[config.mk]
export PLATFORM = asap7
export DESIGN_NAME = mean_seq_ctrl
export DESIGN_NICKNAME = d
export VERILOG_FILES = /design/src/rtl/mean_seq_ctrl.sv
export SDC_FILE = /design/constraint.sdc
export NUM_CORES = 1
export LEC_CHECK = 0
export BUFFER_PORTS_ARGS = -buffer_cell BUFx2_ASAP7_75t_R
export CORE_MARGIN = 2.5
export CORE_UTILIZATION = 58
export CORNER = BC
export CTS_CLUSTER_DIAMETER = 25
export DETAILED_ROUTE_END_ITERATION = 8
export PLACE_DENSITY = 0.8
export SETUP_SLACK_MARGIN = 50.0
export SLEW_MARGIN = 0
export SYNTH_ARGS = -nofsm -noshare
export SYNTH_HDL_FRONTEND = slang
export SYNTH_SLANG_ARGS = --single-unit
[constraint.sdc]
# times in ps, capacitances in fF
create_clock -name clk -period 220 [get_ports clk]
set_input_delay 22 -clock clk [delete_from_list [all_inputs] [get_ports clk]]
set_output_delay 22 -clock clk [all_outputs]
set_load 3 [all_outputs]
[src/rtl/mean_seq_ctrl.sv]
// Sequencing controller for the sample-mean datapath: start/ready/done handshake,
// accumulator/counter enables, fixed-latency divider enable and a stall watchdog.
module mean_seq_ctrl #(
    parameter int DIV_LAT = 4,
    parameter int TIMEOUT = 64
) (
    input  logic       clk,
    input  logic       rst,
    input  logic       start,
    input  logic       abort,
    input  logic       data_valid,
    input  logic       co,
    output logic       ready,
    output logic       clear,
    output logic       en_reg,
    output logic       en_cnt,
    output logic       en_div,
    output logic       done,
    output logic       err,
    output logic [2:0] state_dbg
);

    // Handshake: a block is accepted on a rising edge where ready and start are both
    // high; start at any other time is dropped, never queued. done is a one-cycle pulse.
    typedef enum logic [2:0] {
        S_IDLE = 3'd0,
        S_INIT = 3'd1,
        S_WAIT = 3'd2,
        S_DIV  = 3'd3,
        S_DONE = 3'd4,
        S_ERR  = 3'd5
    } state_t;

    localparam logic [15:0] WDOG_LAST = 16'(TIMEOUT - 1);
    localparam logic [7:0]  LAT_LAST  = 8'(DIV_LAT - 1);

    state_t      state;
    state_t      state_next;
    logic [15:0] wdog;
    logic [7:0]  lat;

    always_ff @(posedge clk or negedge rst) begin
        if (!rst) begin
            state <= S_IDLE;
        end else begin
            state <= state_next;
        end
    end

    // Both counters sit at zero outside their own state, so entry always starts at 0.
    always_ff @(posedge clk or negedge rst) begin
        if (!rst) begin
            wdog <= '0;
            lat  <= '0;
        end else begin
            if (abort || state != S_WAIT || data_valid) begin
                wdog <= '0;
            end else begin
                wdog <= wdog + 16'd1;
            end
            if (abort || state != S_DIV) begin
                lat <= '0;
            end else begin
                lat <= lat + 8'd1;
            end
        end
    end

    always_comb begin
        state_next = state;
        if (abort) begin
            state_next = S_IDLE;
        end else begin
            case (state)
                S_IDLE: if (start) state_next = S_INIT;
                S_INIT: state_next = S_WAIT;
                S_WAIT: begin
                    // The final sample wins over a watchdog expiry in the same cycle.
                    if (data_valid && co) begin
                        state_next = S_DIV;
                    end else if (!data_valid && wdog == WDOG_LAST) begin
                        state_next = S_ERR;
                    end
                end
                S_DIV:  if (lat == LAT_LAST) state_next = S_DONE;
                S_DONE: state_next = S_IDLE;
                S_ERR:  state_next = S_IDLE;
                default: state_next = S_IDLE;
            endcase
        end
    end

    always_comb begin
        ready  = 1'b0;
        clear  = 1'b0;
        en_div = 1'b0;
        done   = 1'b0;
        err    = 1'b0;
        case (state)
            S_IDLE: ready = 1'b1;
            S_INIT: clear = 1'b1;
            S_DIV:  en_div = 1'b1;
            S_DONE: done = 1'b1;
            S_ERR: begin
                err   = 1'b1;
                clear = 1'b1;
            end
            default: ;
        endcase
        en_reg = (state == S_WAIT) && data_valid;
        en_cnt = (state == S_WAIT) && data_valid;
    end

    assign state_dbg = state;

endmodule

# After elaboration in Yosys (flattened, before gate mapping)
# Cells that the tools add are included.
dict set report word_totals {
  reg_bits 27
  inputBits 6
  output_inout_bits 10
  elab_cells 40
}
dict set report op_classes {
  add_sub_neg 2
  eq_ne 12
  muxes 13
  reduce_logical 10
}
# operator count
set ops {}
lappend ops {{$add 16x1->16 const B} 1}
lappend ops {{$eq 16x6->1 const B} 1}
lappend ops {{$mux 16} 1}
lappend ops {{$mux 3} 5}
lappend ops {{$pmux 3 s4} 1}
lappend ops {{$add 8x1->8 const B} 1}
lappend ops {{$eq 8x2->1 const B} 1}
lappend ops {{$mux 8} 1}
lappend ops {{$eq 3x2->1 const B} 2}
lappend ops {{$eq 3x3->1 const B} 2}
lappend ops {{$ne 3x2->1 const B} 2}
lappend ops {{$ne 3x3->1 const B} 2}
lappend ops {{$mux 1} 5}
lappend ops {{$ne 4x4->1 const B} 1}
lappend ops {{$eq 3x1->1 const B} 1}
lappend ops {{$logic_and 1x1->1} 3}
lappend ops {{$logic_not 3->1} 1}
lappend ops {{$logic_or 1x1->1} 3}
lappend ops {{$reduce_and 3->1} 1}
lappend ops {{$reduce_or 2->1} 1}
lappend ops {{$logic_not 1->1} 1}

# Depth between registers and ports, before layout
# Gate-level depths: netlist of run 1.
dict set report depth {
  depth_word 6
  depth_mapped 6
  depth_no_buf 4
}

# Worst setup path after synthesis of run 1
# OpenSTA, ideal clock, no wires.
dict set report synth_path {
  path_type {flip-flop to flip-flop}
  startpoint {reg wdog[0]}
  endpoint {reg wdog[9]}
  setup_time_ps 14.6
  arrival_time_ps 183.0
  required_time_ps 205.4
  path_slack_ps 22.4
  stages_incl_launch_ff 6
  n_path_buf 1
  synth_period_minus_slack_ps 197.6
  cell_sequence {DFFASRHQNx1 -> OR5x1 -> BUFx3 -> OR4x2 -> XOR2x2 -> AND2x2}
}
dict set report synth_between {
  elab_chain_len 2
}
# element line
set synth_lines {}
lappend synth_lines {{from (decl)} 39} ;# logic [15:0] wdog;
lappend synth_lines {{from (signal assigned)} 59} ;# wdog <= wdog + 16'd1;
lappend synth_lines {{$add 16x1->16} 59}
lappend synth_lines {{$mux 16} 56} ;# if (abort || state != S_WAIT || data_valid) begin
# No other way between the ends.
# A chain may end at the register's enable or synchronous reset.

# Final worst setup path of run 1
# Same ends and word-level chain as after synthesis.

==> results_dict.tcl, run 1 <==
set metrics [dict create \
    r2r_end "wdog[9]" \
    r2r_setup_slack_ps 38 \
    synth_area_per_cell_sq_um 0.149 \
    synth_area_leaders "DFFASRHQNx1 49%, AND3x1 8.8%, NAND2x1 5.0%" \
    dpl.hpwl_microns 266 \
    syn_inst 140 \
    m2Wirelength_microns 132 \
    crit_path_max_incr_delay_ps 47 \
    critPathRequiredTime_ps 245 \
    slew_headroom_pct 72.4 \
    startpoint_type "flip-flop" \
    layout.cells.non_filler 247 \
    area_growth_pct 29.3 \
    synth_seq_cells 27 \
    yosysTopAreaCellShare_pct 49.1 \
    final_layout_size_suffix_gt1_share_pct 37.1 \
    cts_buffers 3 \
    insertion_delay_ps 37 \
    avgRoutedWirePerCell_microns 1.59 \
    start_util_pct 61.9 \
    synth.largest_area_cell "DFFASRHQNx1" \
    worstReg2RegStart "wdog[0]" \
    power.density_mw_per_mm2 15100 \
    tightest_slew_ps 88.3 \
    fin_worst_skew_ps 3.38 \
    yosys.cell_count.top_type "DFFASRHQNx1" \
    synthArstFlopShare_pct 100 \
    slew_violations 0 \
    rsz0062_at_grt "yes" \
    grt_pass1_vias 1397 \
    fin_setup_tns_ps 0 \
    drtAntennaViolNets 0 \
    reg2regPathDepth 4 \
    die_h_microns 11.0 \
    critPathMaxFanout 6 \
    crit_buf_inv 0 \
    nets 212 \
    slowest_stage "DFFASRHQNx1" \
    final_core_util_pct 80.0 \
    dpl.cell_count 217 \
    die_x_microns 11.0 \
    htree_levels 1 \
    syn_area_sq_um 20.8 \
    rows 21 \
    hold_violations 0 \
    leakage_nw 15.6 \
    hp-class "input port to async pin" \
    dr_total_vias 1585 \
    period_share_pct 82.8 \
    detail_route.vias_per_cell 6.42 \
    finalCriticalPeriod_ps 182 \
    firstDrtPassIters 2 \
    path_class "flip-flop to flip-flop" \
    cts.sinks 27 \
    drv_cap 0 \
    cts-root-buf "BUFx2" \
    yosys-top-cells-count "27 x DFFASRHQNx1, 21 x AND3x1, 12 x NAND2x1" \
    wl_m4_microns 29 \
    drt_iter0_drc 55 \
    seq_area_frac_synth_pct 49.1 \
    grt_max_degree 28 \
    path_cells "OR5x1 > OR4x2 > XOR2x2 > AND2x2" \
    diodes 0 \
    ys.flop_type "DFFASRHQNx1" \
    grt_overflow 0 \
    grt_pass1_wl_microns 626 \
    ir_worst_vdd_v 0.00614 \
    dieArea_sq_um 121 \
    drc 0 \
    track_usage_pct 3.81 \
    timing.hold.ws_ps 5.04 \
    worstPathArrival_ps 207 \
    crit_family "simple AND/OR/NAND/NOR gates" \
    ys_warn_count 1 \
    fmax_ghz 5.49 \
    wl_m3_microns 215 \
    status "finished clean" \
    setup_viol 0 \
    clkTransAtPathRegs_ps 31 \
    wirelength_microns 392 \
    gp_congestion 0.480 \
    clockBufferDepth 2 \
    core-area_sq_um 33.7 \
    io_buffers 15 \
    cts_tree "built" \
    worstSetupEndpointType "flip-flop" \
    io_pins 16 \
    yosysUniqueCellTypes 23 \
]
-- flip-flops by register name, indices dropped and copies added (netlist names) --
register and cells:
wdog 16, state_dbg 3, lat 8
-- worst max path at each step --
stage / startpoint / end / depth (start not counted)
global route: wdog[1] / wdog[9] / 4
global placement: wdog[1] / wdog[9] / 4
floorplan: wdog[1] / wdog[9] / 5
CTS: wdog[0] / wdog[9] / 4
detailed placement: wdog[1] / wdog[9] / 4
finish: wdog[0] / wdog[9] / 4
-- placed cells by master, fill, tap and decap left out --
cell,instances
OR3x4,2
AND2x2,8
BUFx3,29
OR3x2,1
OR3x1,7
OA211x2,2
BUFx2,13
DFFASRHQNx1,27
NAND2x1,12
XOR2x2,4
NOR2x1,4
INVx3,1
OR4x1,4
INVx1,4
OAI21x1,8
AND4x2,1
AND3x1,21
BUFx6f,5
AND5x1,1
OR4x2,1
OR5x1,3
AND4x1,6
TIEHIx1,27
AO21x1,2
AND3x2,1
OR2x2,7
AOI21x1,3
AND2x4,1
-- power by group --
| group | total [mW] | switching (mW) | internal [mW] | leakage, nW |
|---|---|---|---|---|
| logic | 0.204 | 0.102 | 0.102 | 12.7 |
| registers | 0.126 | 0.00720 | 0.119 | 2.70 |
| clock network | 0.0771 | 0.0526 | 0.0245 | 0.174 |
| total | 0.407 | 0.162 | 0.245 | 15.6 |
-- final cells by class --
| class | instances | area (sq um) |
|---|---|---|
| well taps | 42 | 1.22 |
| tie cells | 27 | 1.18 |
| multi-input cells | 99 | 9.83 |
| fillers | 160 | 6.75 |
| flip-flops and latches | 27 | 10.2 |
| inverters | 5 | 0.248 |
| clock buffers | 4 | 0.292 |
| repair buffers | 43 | 3.92 |
-- repair_timing --
item / 4_1_cts / 5_1_grt
endpoints found under the hold margin: 27 / 0
gates resized for setup: 12 / 4
setup buffers: 22 / 3
hold buffers: 1 / 0
setup endpoints to repair: 25 / 20
pin swaps: 9 / 5
-- kinds of logic after synthesis --
kind of cell	Yosys count	synth area share, %
AO/OA/AOI/OAI	15	8.12
XOR/XNOR	4	3.08
buffers and inverters	13	3.92
flip-flops	27	49.1
other	1	0.210
AND/OR/NAND/NOR	80	35.5
-- worst register-to-register path, delay by kind of cell, from the launching register on --
family | cells | stage delay, ps
simple gates | 3 | 96
flops | 1 | 47
xor+xnor | 1 | 27
-- stage by stage --
| step | setup slack (ps) | cell area [sq um] | total power [mW] |
|---|---|---|---|
| after floorplan | 25.6 | 22.0 | 0.243 |
| after global placement | 32.7 | 23.9 | 0.278 |
| after detailed placement | 29.4 | 23.9 | 0.278 |
| after CTS | 37.6 | 26.5 | 0.404 |
| after global routing | 33.0 | 26.9 | 0.423 |
| final | 37.8 | 26.9 | 0.407 |
-- layer usage --
layer / share of wire [%] / GRT usage [%] / vias up
M7: 0 / 0 / -
M6: 0 / 0 / 0
M5: 3.8 / 1.37 / 0
M4: 7.4 / 0.920 / 17
M3: 55 / 8.23 / 90
M2: 34 / 7.86 / 885
M1: - / - / 593
Note: power is estimated with default switching activity, not from simulation.
==> run 2: changes to the inputs <==
==> constraint.sdc (replaced) <==
# times in ps, capacitances in fF
create_clock -name clk -period 170 [get_ports clk]
set_input_delay 17 -clock clk [delete_from_list [all_inputs] [get_ports clk]]
set_output_delay 17 -clock clk [all_outputs]
set_load 3 [all_outputs]
==> results_dict.tcl, run 2 (synthesized netlist as in run 1, its figures left out) <==
set metrics [dict create \
    status "complete, but fails checks" \
    failed_checks "setup timing" \
    power.density_mw_per_mm2 21000 \
    p_comb_share_pct 58.7 \
    crit_buf_inv 1 \
    cts-root-buf "BUFx2" \
    drt_iter0_drc 29 \
    period_share_pct 108 \
    clockBufferDepth 2 \
    mostFrequentLayoutCells "41 x BUFx3, 27 x DFFASRHQNx1, 27 x TIEHIx1" \
    layout.cells.non_filler 270 \
    insertion_delay_ps 38 \
    track_usage_pct 4.84 \
    io_pins 16 \
    drv_cap 0 \
    stdcell_area_sq_um 30.4 \
    ir_worst_vdd_v 0.00804 \
    io_buffers 15 \
    diodes 0 \
    htree_levels 1 \
    grt_most_used_layer "M3" \
    placed_cell_area_sq_um 26.1 \
    drtAntennaViolNets 0 \
    wirelength_microns 517 \
    power.switching_uw 249 \
    drc 0 \
    crit_family "simple AND/OR/NAND/NOR gates" \
    start_util_pct 61.9 \
    path_cells "OR5x1 > BUFx3 > OR3x4 > NAND2x2 > AND3x1" \
    p_int_uw 390 \
    slowest_stage "DFFASRHQNx1" \
    use_m4_pct 1.25 \
    hp-class "input port to async pin" \
    leakage_nw 20.4 \
    fillCellCount 114 \
    setup_viol 11 \
    grtUsagem3_pct 11.0 \
    dpl.cell_count 239 \
    grt_pass1_vias 1658 \
    cts_buffers 3 \
    switching_share_pct 39.0 \
    dieArea_sq_um 121 \
    firstDrtPassIters 4 \
    rows 21 \
    slew_headroom_pct 77.0 \
    clkTransAtPathRegs_ps 32 \
    dpl.hpwl_microns 296 \
    hold_violations 0 \
    critPathMaxFanout 4 \
    worstSetupEndpointType "flip-flop" \
    p_total_uw 639 \
    final_common_cell "BUFx3" \
    crit_path_max_incr_delay_ps 47 \
    cts.sinks 27 \
    setup_slack_ps -13.9 \
    tightest_slew_ps 73.5 \
    p_clk_share_pct 15.9 \
    grt_overflow 0 \
    dr_total_vias 1762 \
    r2r_setup_slack_ps -14 \
    gp_congestion 0.478 \
    final_layout_size_suffix_gt1_share_pct 46.9 \
    area_growth_pct 45.8 \
    avgRoutedWirePerCell_microns 1.91 \
    die_h_microns 11.0 \
    slew_violations 0 \
    detail_route.vias_per_cell 6.53 \
    grt_max_degree 24 \
    die_x_microns 11.0 \
    nets 235 \
    core-area_sq_um 33.7 \
    top_register "wdog" \
    seq_power_share_pct 25.4 \
    startpoint_type "flip-flop" \
    fin_worst_skew_ps 3.72 \
    critPathRequiredTime_ps 195 \
    largest_reg_flops 16 \
    fmax_ghz 5.44 \
    grtUsagem2_pct 9.15 \
    finalCriticalPeriod_ps 184 \
    worstPathArrival_ps 209 \
    cts_tree "built" \
    rsz0062_at_grt "yes" \
    grt_pass1_wl_microns 780 \
    path_class "flip-flop to flip-flop" \
]
## run 2: changes by cell type in the layout (fill, tap and decap cells not counted), sizes merged
cell,previous run,this run
BUF,47,70
## run 2: area by class of cell
cell class                 instances  area [sq um]  area share (%)
multi-input combinational         99          10.5            34.5
timing repair buffer              66          6.65            21.9
sequential                        27          10.2            33.7
tie                               27          1.18            3.89
tap                               42          1.22            4.03
inverter                           5         0.335            1.10
clock buffer                       4         0.292           0.960
## run 2: worst register-to-register path: cells and delay by family, from the launching register on
family,cells,stage delay [ps]
flip-flops,1,47
AND/OR/NAND/NOR,4,105
buffers and inverters,1,19
## run 2: final timing paths
check,cells after the start,end,startpoint
max,5,wdog[7],wdog[4]
min,3,wdog[15],rst
max reg2reg,5,wdog[7],wdog[4]
min reg2reg,1,wdog[14],wdog[14]
max in group asynchronous,4,wdog[12],rst
min in group clk,4,state_dbg[0],abort
## run 2: stage by stage
| stage | utilization [%] | setup TNS [ps] | hold slack, ps | setup WS (ps) |
|---|---|---|---|---|
| 6_report | 90.2 | -91.0 | 6.25 | -13.9 |
| 5_1_grt | 90.2 | -136 | 6.13 | -16.8 |
| 4_1_cts | 86.7 | -64.5 | 8.27 | -11.9 |
| 3_5_place_dp | 77.5 | -32.4 | 32.5 | -9.22 |
| 3_3_place_gp | 77.5 | -20.3 | 32.1 | -6.66 |
| 2_1_floorplan | - | -109 | 0.0965 | -24.4 |
## run 2: what timing repair did
action | CTS | global route
setup buffers | 16 | 7
gates resized for setup | 32 | 11
hold buffers | 3 | 0
endpoints found under the setup margin | 37 | 37
pin swaps | 12 | 14
cloned | 1 | 0
endpoints found under the hold margin | 27 | 0
## run 2: power by group through the flow
stage | Sequential [mW] | Clock, mW | Combinational, mW
6_report | 0.162 | 0.101 | 0.375
5_1_grt | 0.163 | 0.107 | 0.387
4_1_cts | 0.163 | 0.101 | 0.337
3_5_place_dp | 0.179 | 0 | 0.218
3_3_place_gp | 0.179 | 0 | 0.215
2_1_floorplan | 0.166 | 0 | 0.183
## run 2: per-layer routing
layer  share of wire (%)  wire [microns]  up-vias
M3                    56             287      141
M5                   4.3              22        0
M6                     0               0        0
M2                    31             159      958
M1                     -               -      639
M4                   9.3              48       24
M7                     0               0        -
==> run 3: changes to the inputs <==
--- a/config.mk
+++ b/config.mk
@@ -6,7 +6,6 @@
 export NUM_CORES = 1
 export LEC_CHECK = 0
 export BUFFER_PORTS_ARGS = -buffer_cell BUFx2_ASAP7_75t_R
-export CORE_MARGIN = 2.5
 export CORE_UTILIZATION = 58
 export CORNER = BC
 export CTS_CLUSTER_DIAMETER = 25
==> results_dict.tcl, run 3 (synthesized netlist as in run 1, its figures left out) <==
set metrics [dict create \
    rsz0062_at_grt "yes" \
    setup_viol 14 \
    leakage_nw 21.4 \
    track_usage_pct 9.70 \
    fin_setup_tns_ps -110 \
    tightest_slew_ps 77.5 \
    ir_worst_vdd_v 0.00862 \
    fillCellCount 97 \
    crit_start "wdog[1]" \
    start_util_pct 61.9 \
    detail_route.vias_per_cell 6.63 \
    slew_violations 0 \
    failed_checks "setup timing" \
    period_share_pct 109 \
    grt_pass1_wl_microns 806 \
    diodes 0 \
    nets 241 \
    cts_buffers 3 \
    power.density_mw_per_mm2 21600 \
    worstPathArrival_ps 210 \
    fmax_ghz 5.38 \
    setup_slack_ps -16.0 \
    cts-root-buf "BUFx2" \
    grt_pass1_vias 1709 \
    pre_cts_slack_ps -6.59 \
    drtAntennaViolNets 0 \
    final_layout_size_suffix_gt1_share_pct 48.3 \
    timing.hold.ws_ps 7.24 \
    io_pins 16 \
    rows 21 \
    grtUsagem3_pct 23.2 \
    avgRoutedWirePerCell_microns 2.01 \
    dpl.hpwl_microns 277 \
    finalCriticalPeriod_ps 186 \
    grt_max_degree 25 \
    area_growth_pct 49.8 \
    critPathRequiredTime_ps 194 \
    startpoint_type "flip-flop" \
    die_h_microns 7.99 \
    stdcell_area_sq_um 31.2 \
    top_register "wdog" \
    grt_most_used_layer "M3" \
    drc 0 \
    cts_tree "built" \
    slew_headroom_pct 75.8 \
    io_buffers 15 \
    crit_end "wdog[15]" \
    grtUsagem2_pct 18.7 \
    mostFrequentLayoutCells "42 x BUFx3, 27 x DFFASRHQNx1, 27 x TIEHIx1" \
    status "complete, but fails checks" \
    placed_cell_area_sq_um 26.0 \
    htree_levels 1 \
    dieArea_sq_um 63.9 \
    worstSetupEndpointType "flip-flop" \
    final_common_cell "BUFx3" \
    fin_worst_skew_ps 4.15 \
    cts.sinks 27 \
    dr_total_vias 1831 \
    r2r_end "wdog[15]" \
    worstReg2RegStart "wdog[1]" \
    final_core_util_pct 92.7 \
    critPathMaxFanout 5 \
    core-area_sq_um 33.7 \
    path_class "flip-flop to flip-flop" \
    clockBufferDepth 2 \
    reg2regPathDepth 5 \
    insertion_delay_ps 38 \
    firstDrtPassIters 2 \
    largest_reg_flops 16 \
    drt_iter0_drc 18 \
    drv_cap 0 \
    r2r_setup_slack_ps -16 \
    clkTransAtPathRegs_ps 33 \
    use_m4_pct 1.82 \
    wirelength_microns 554 \
    hold_violations 0 \
    die_x_microns 7.99 \
    gp_congestion 0.476 \
    hp-class "input port to async pin" \
    grt_overflow 0 \
]
[run 3: cell types whose count changed in the layout (fill, tap and decap cells not counted), sizes merged]
| cell | before | now |
|---|---|---|
| BUF | 70 | 76 |
[run 3: layer usage]
layer,vias to the layer above,wire (microns)
M7,-,0
M6,0,0
M5,0,21
M4,25,53
M3,162,315
M2,993,164
M1,651,-
[run 3: report_power, final]
part           internal, mW  total (mW)  switching, mW
Combinational         0.230       0.410          0.180
Sequential            0.154       0.162        0.00823
Clock                0.0317       0.103         0.0711
Total                 0.416       0.675          0.259
[run 3: through the flow]
stage          instances  power [mW]
2_1_floorplan        166       0.349
3_3_place_gp         238       0.391
3_5_place_dp         238       0.394
4_1_cts              269       0.619
5_1_grt              276       0.688
6_report             276       0.675
[run 3: worst min-delay path by stage]
stage | startpoint | endpoint | slack (ps) | cells after the start
6_report | rst | wdog[7] | 7 | 3
4_1_cts | rst | wdog[10] | 9 | 3
3_5_place_dp | rst | wdog[11] | 33 | 1
5_1_grt | rst | wdog[7] | 6 | 3
2_1_floorplan | rst | lat[0] | 0.1 | 0
3_3_place_gp | rst | wdog[13] | 32 | 1
[run 3: layout make-up]
class | instances | area (sq um) | share of cell area, %
inverters | 5 | 0.350 | 1.12
well taps | 42 | 1.22 | 3.92
flip-flops and latches | 27 | 10.2 | 32.8
clock buffers | 4 | 0.292 | 0.934
multi-input cells | 99 | 10.5 | 33.5
tie cells | 27 | 1.18 | 3.78
repair buffers | 72 | 7.46 | 23.9
[run 3: worst max-delay path, cell delays in order, from the launching register on]
cell	delay, ps
DFFASRHQNx1	49
OR5x1	41
BUFx3	20
OR3x2	30
OAI21x1	11
AND3x1	20
[run 3: repair_timing]
item                       in CTS  in global routing
hold buffers                    3                  0
gates cloned                    1                  0
setup endpoints to repair      37                 37
resized for setup              41                  6
hold endpoints to repair       27                  0
setup buffers                  23                  7
pin swaps                      26                 15
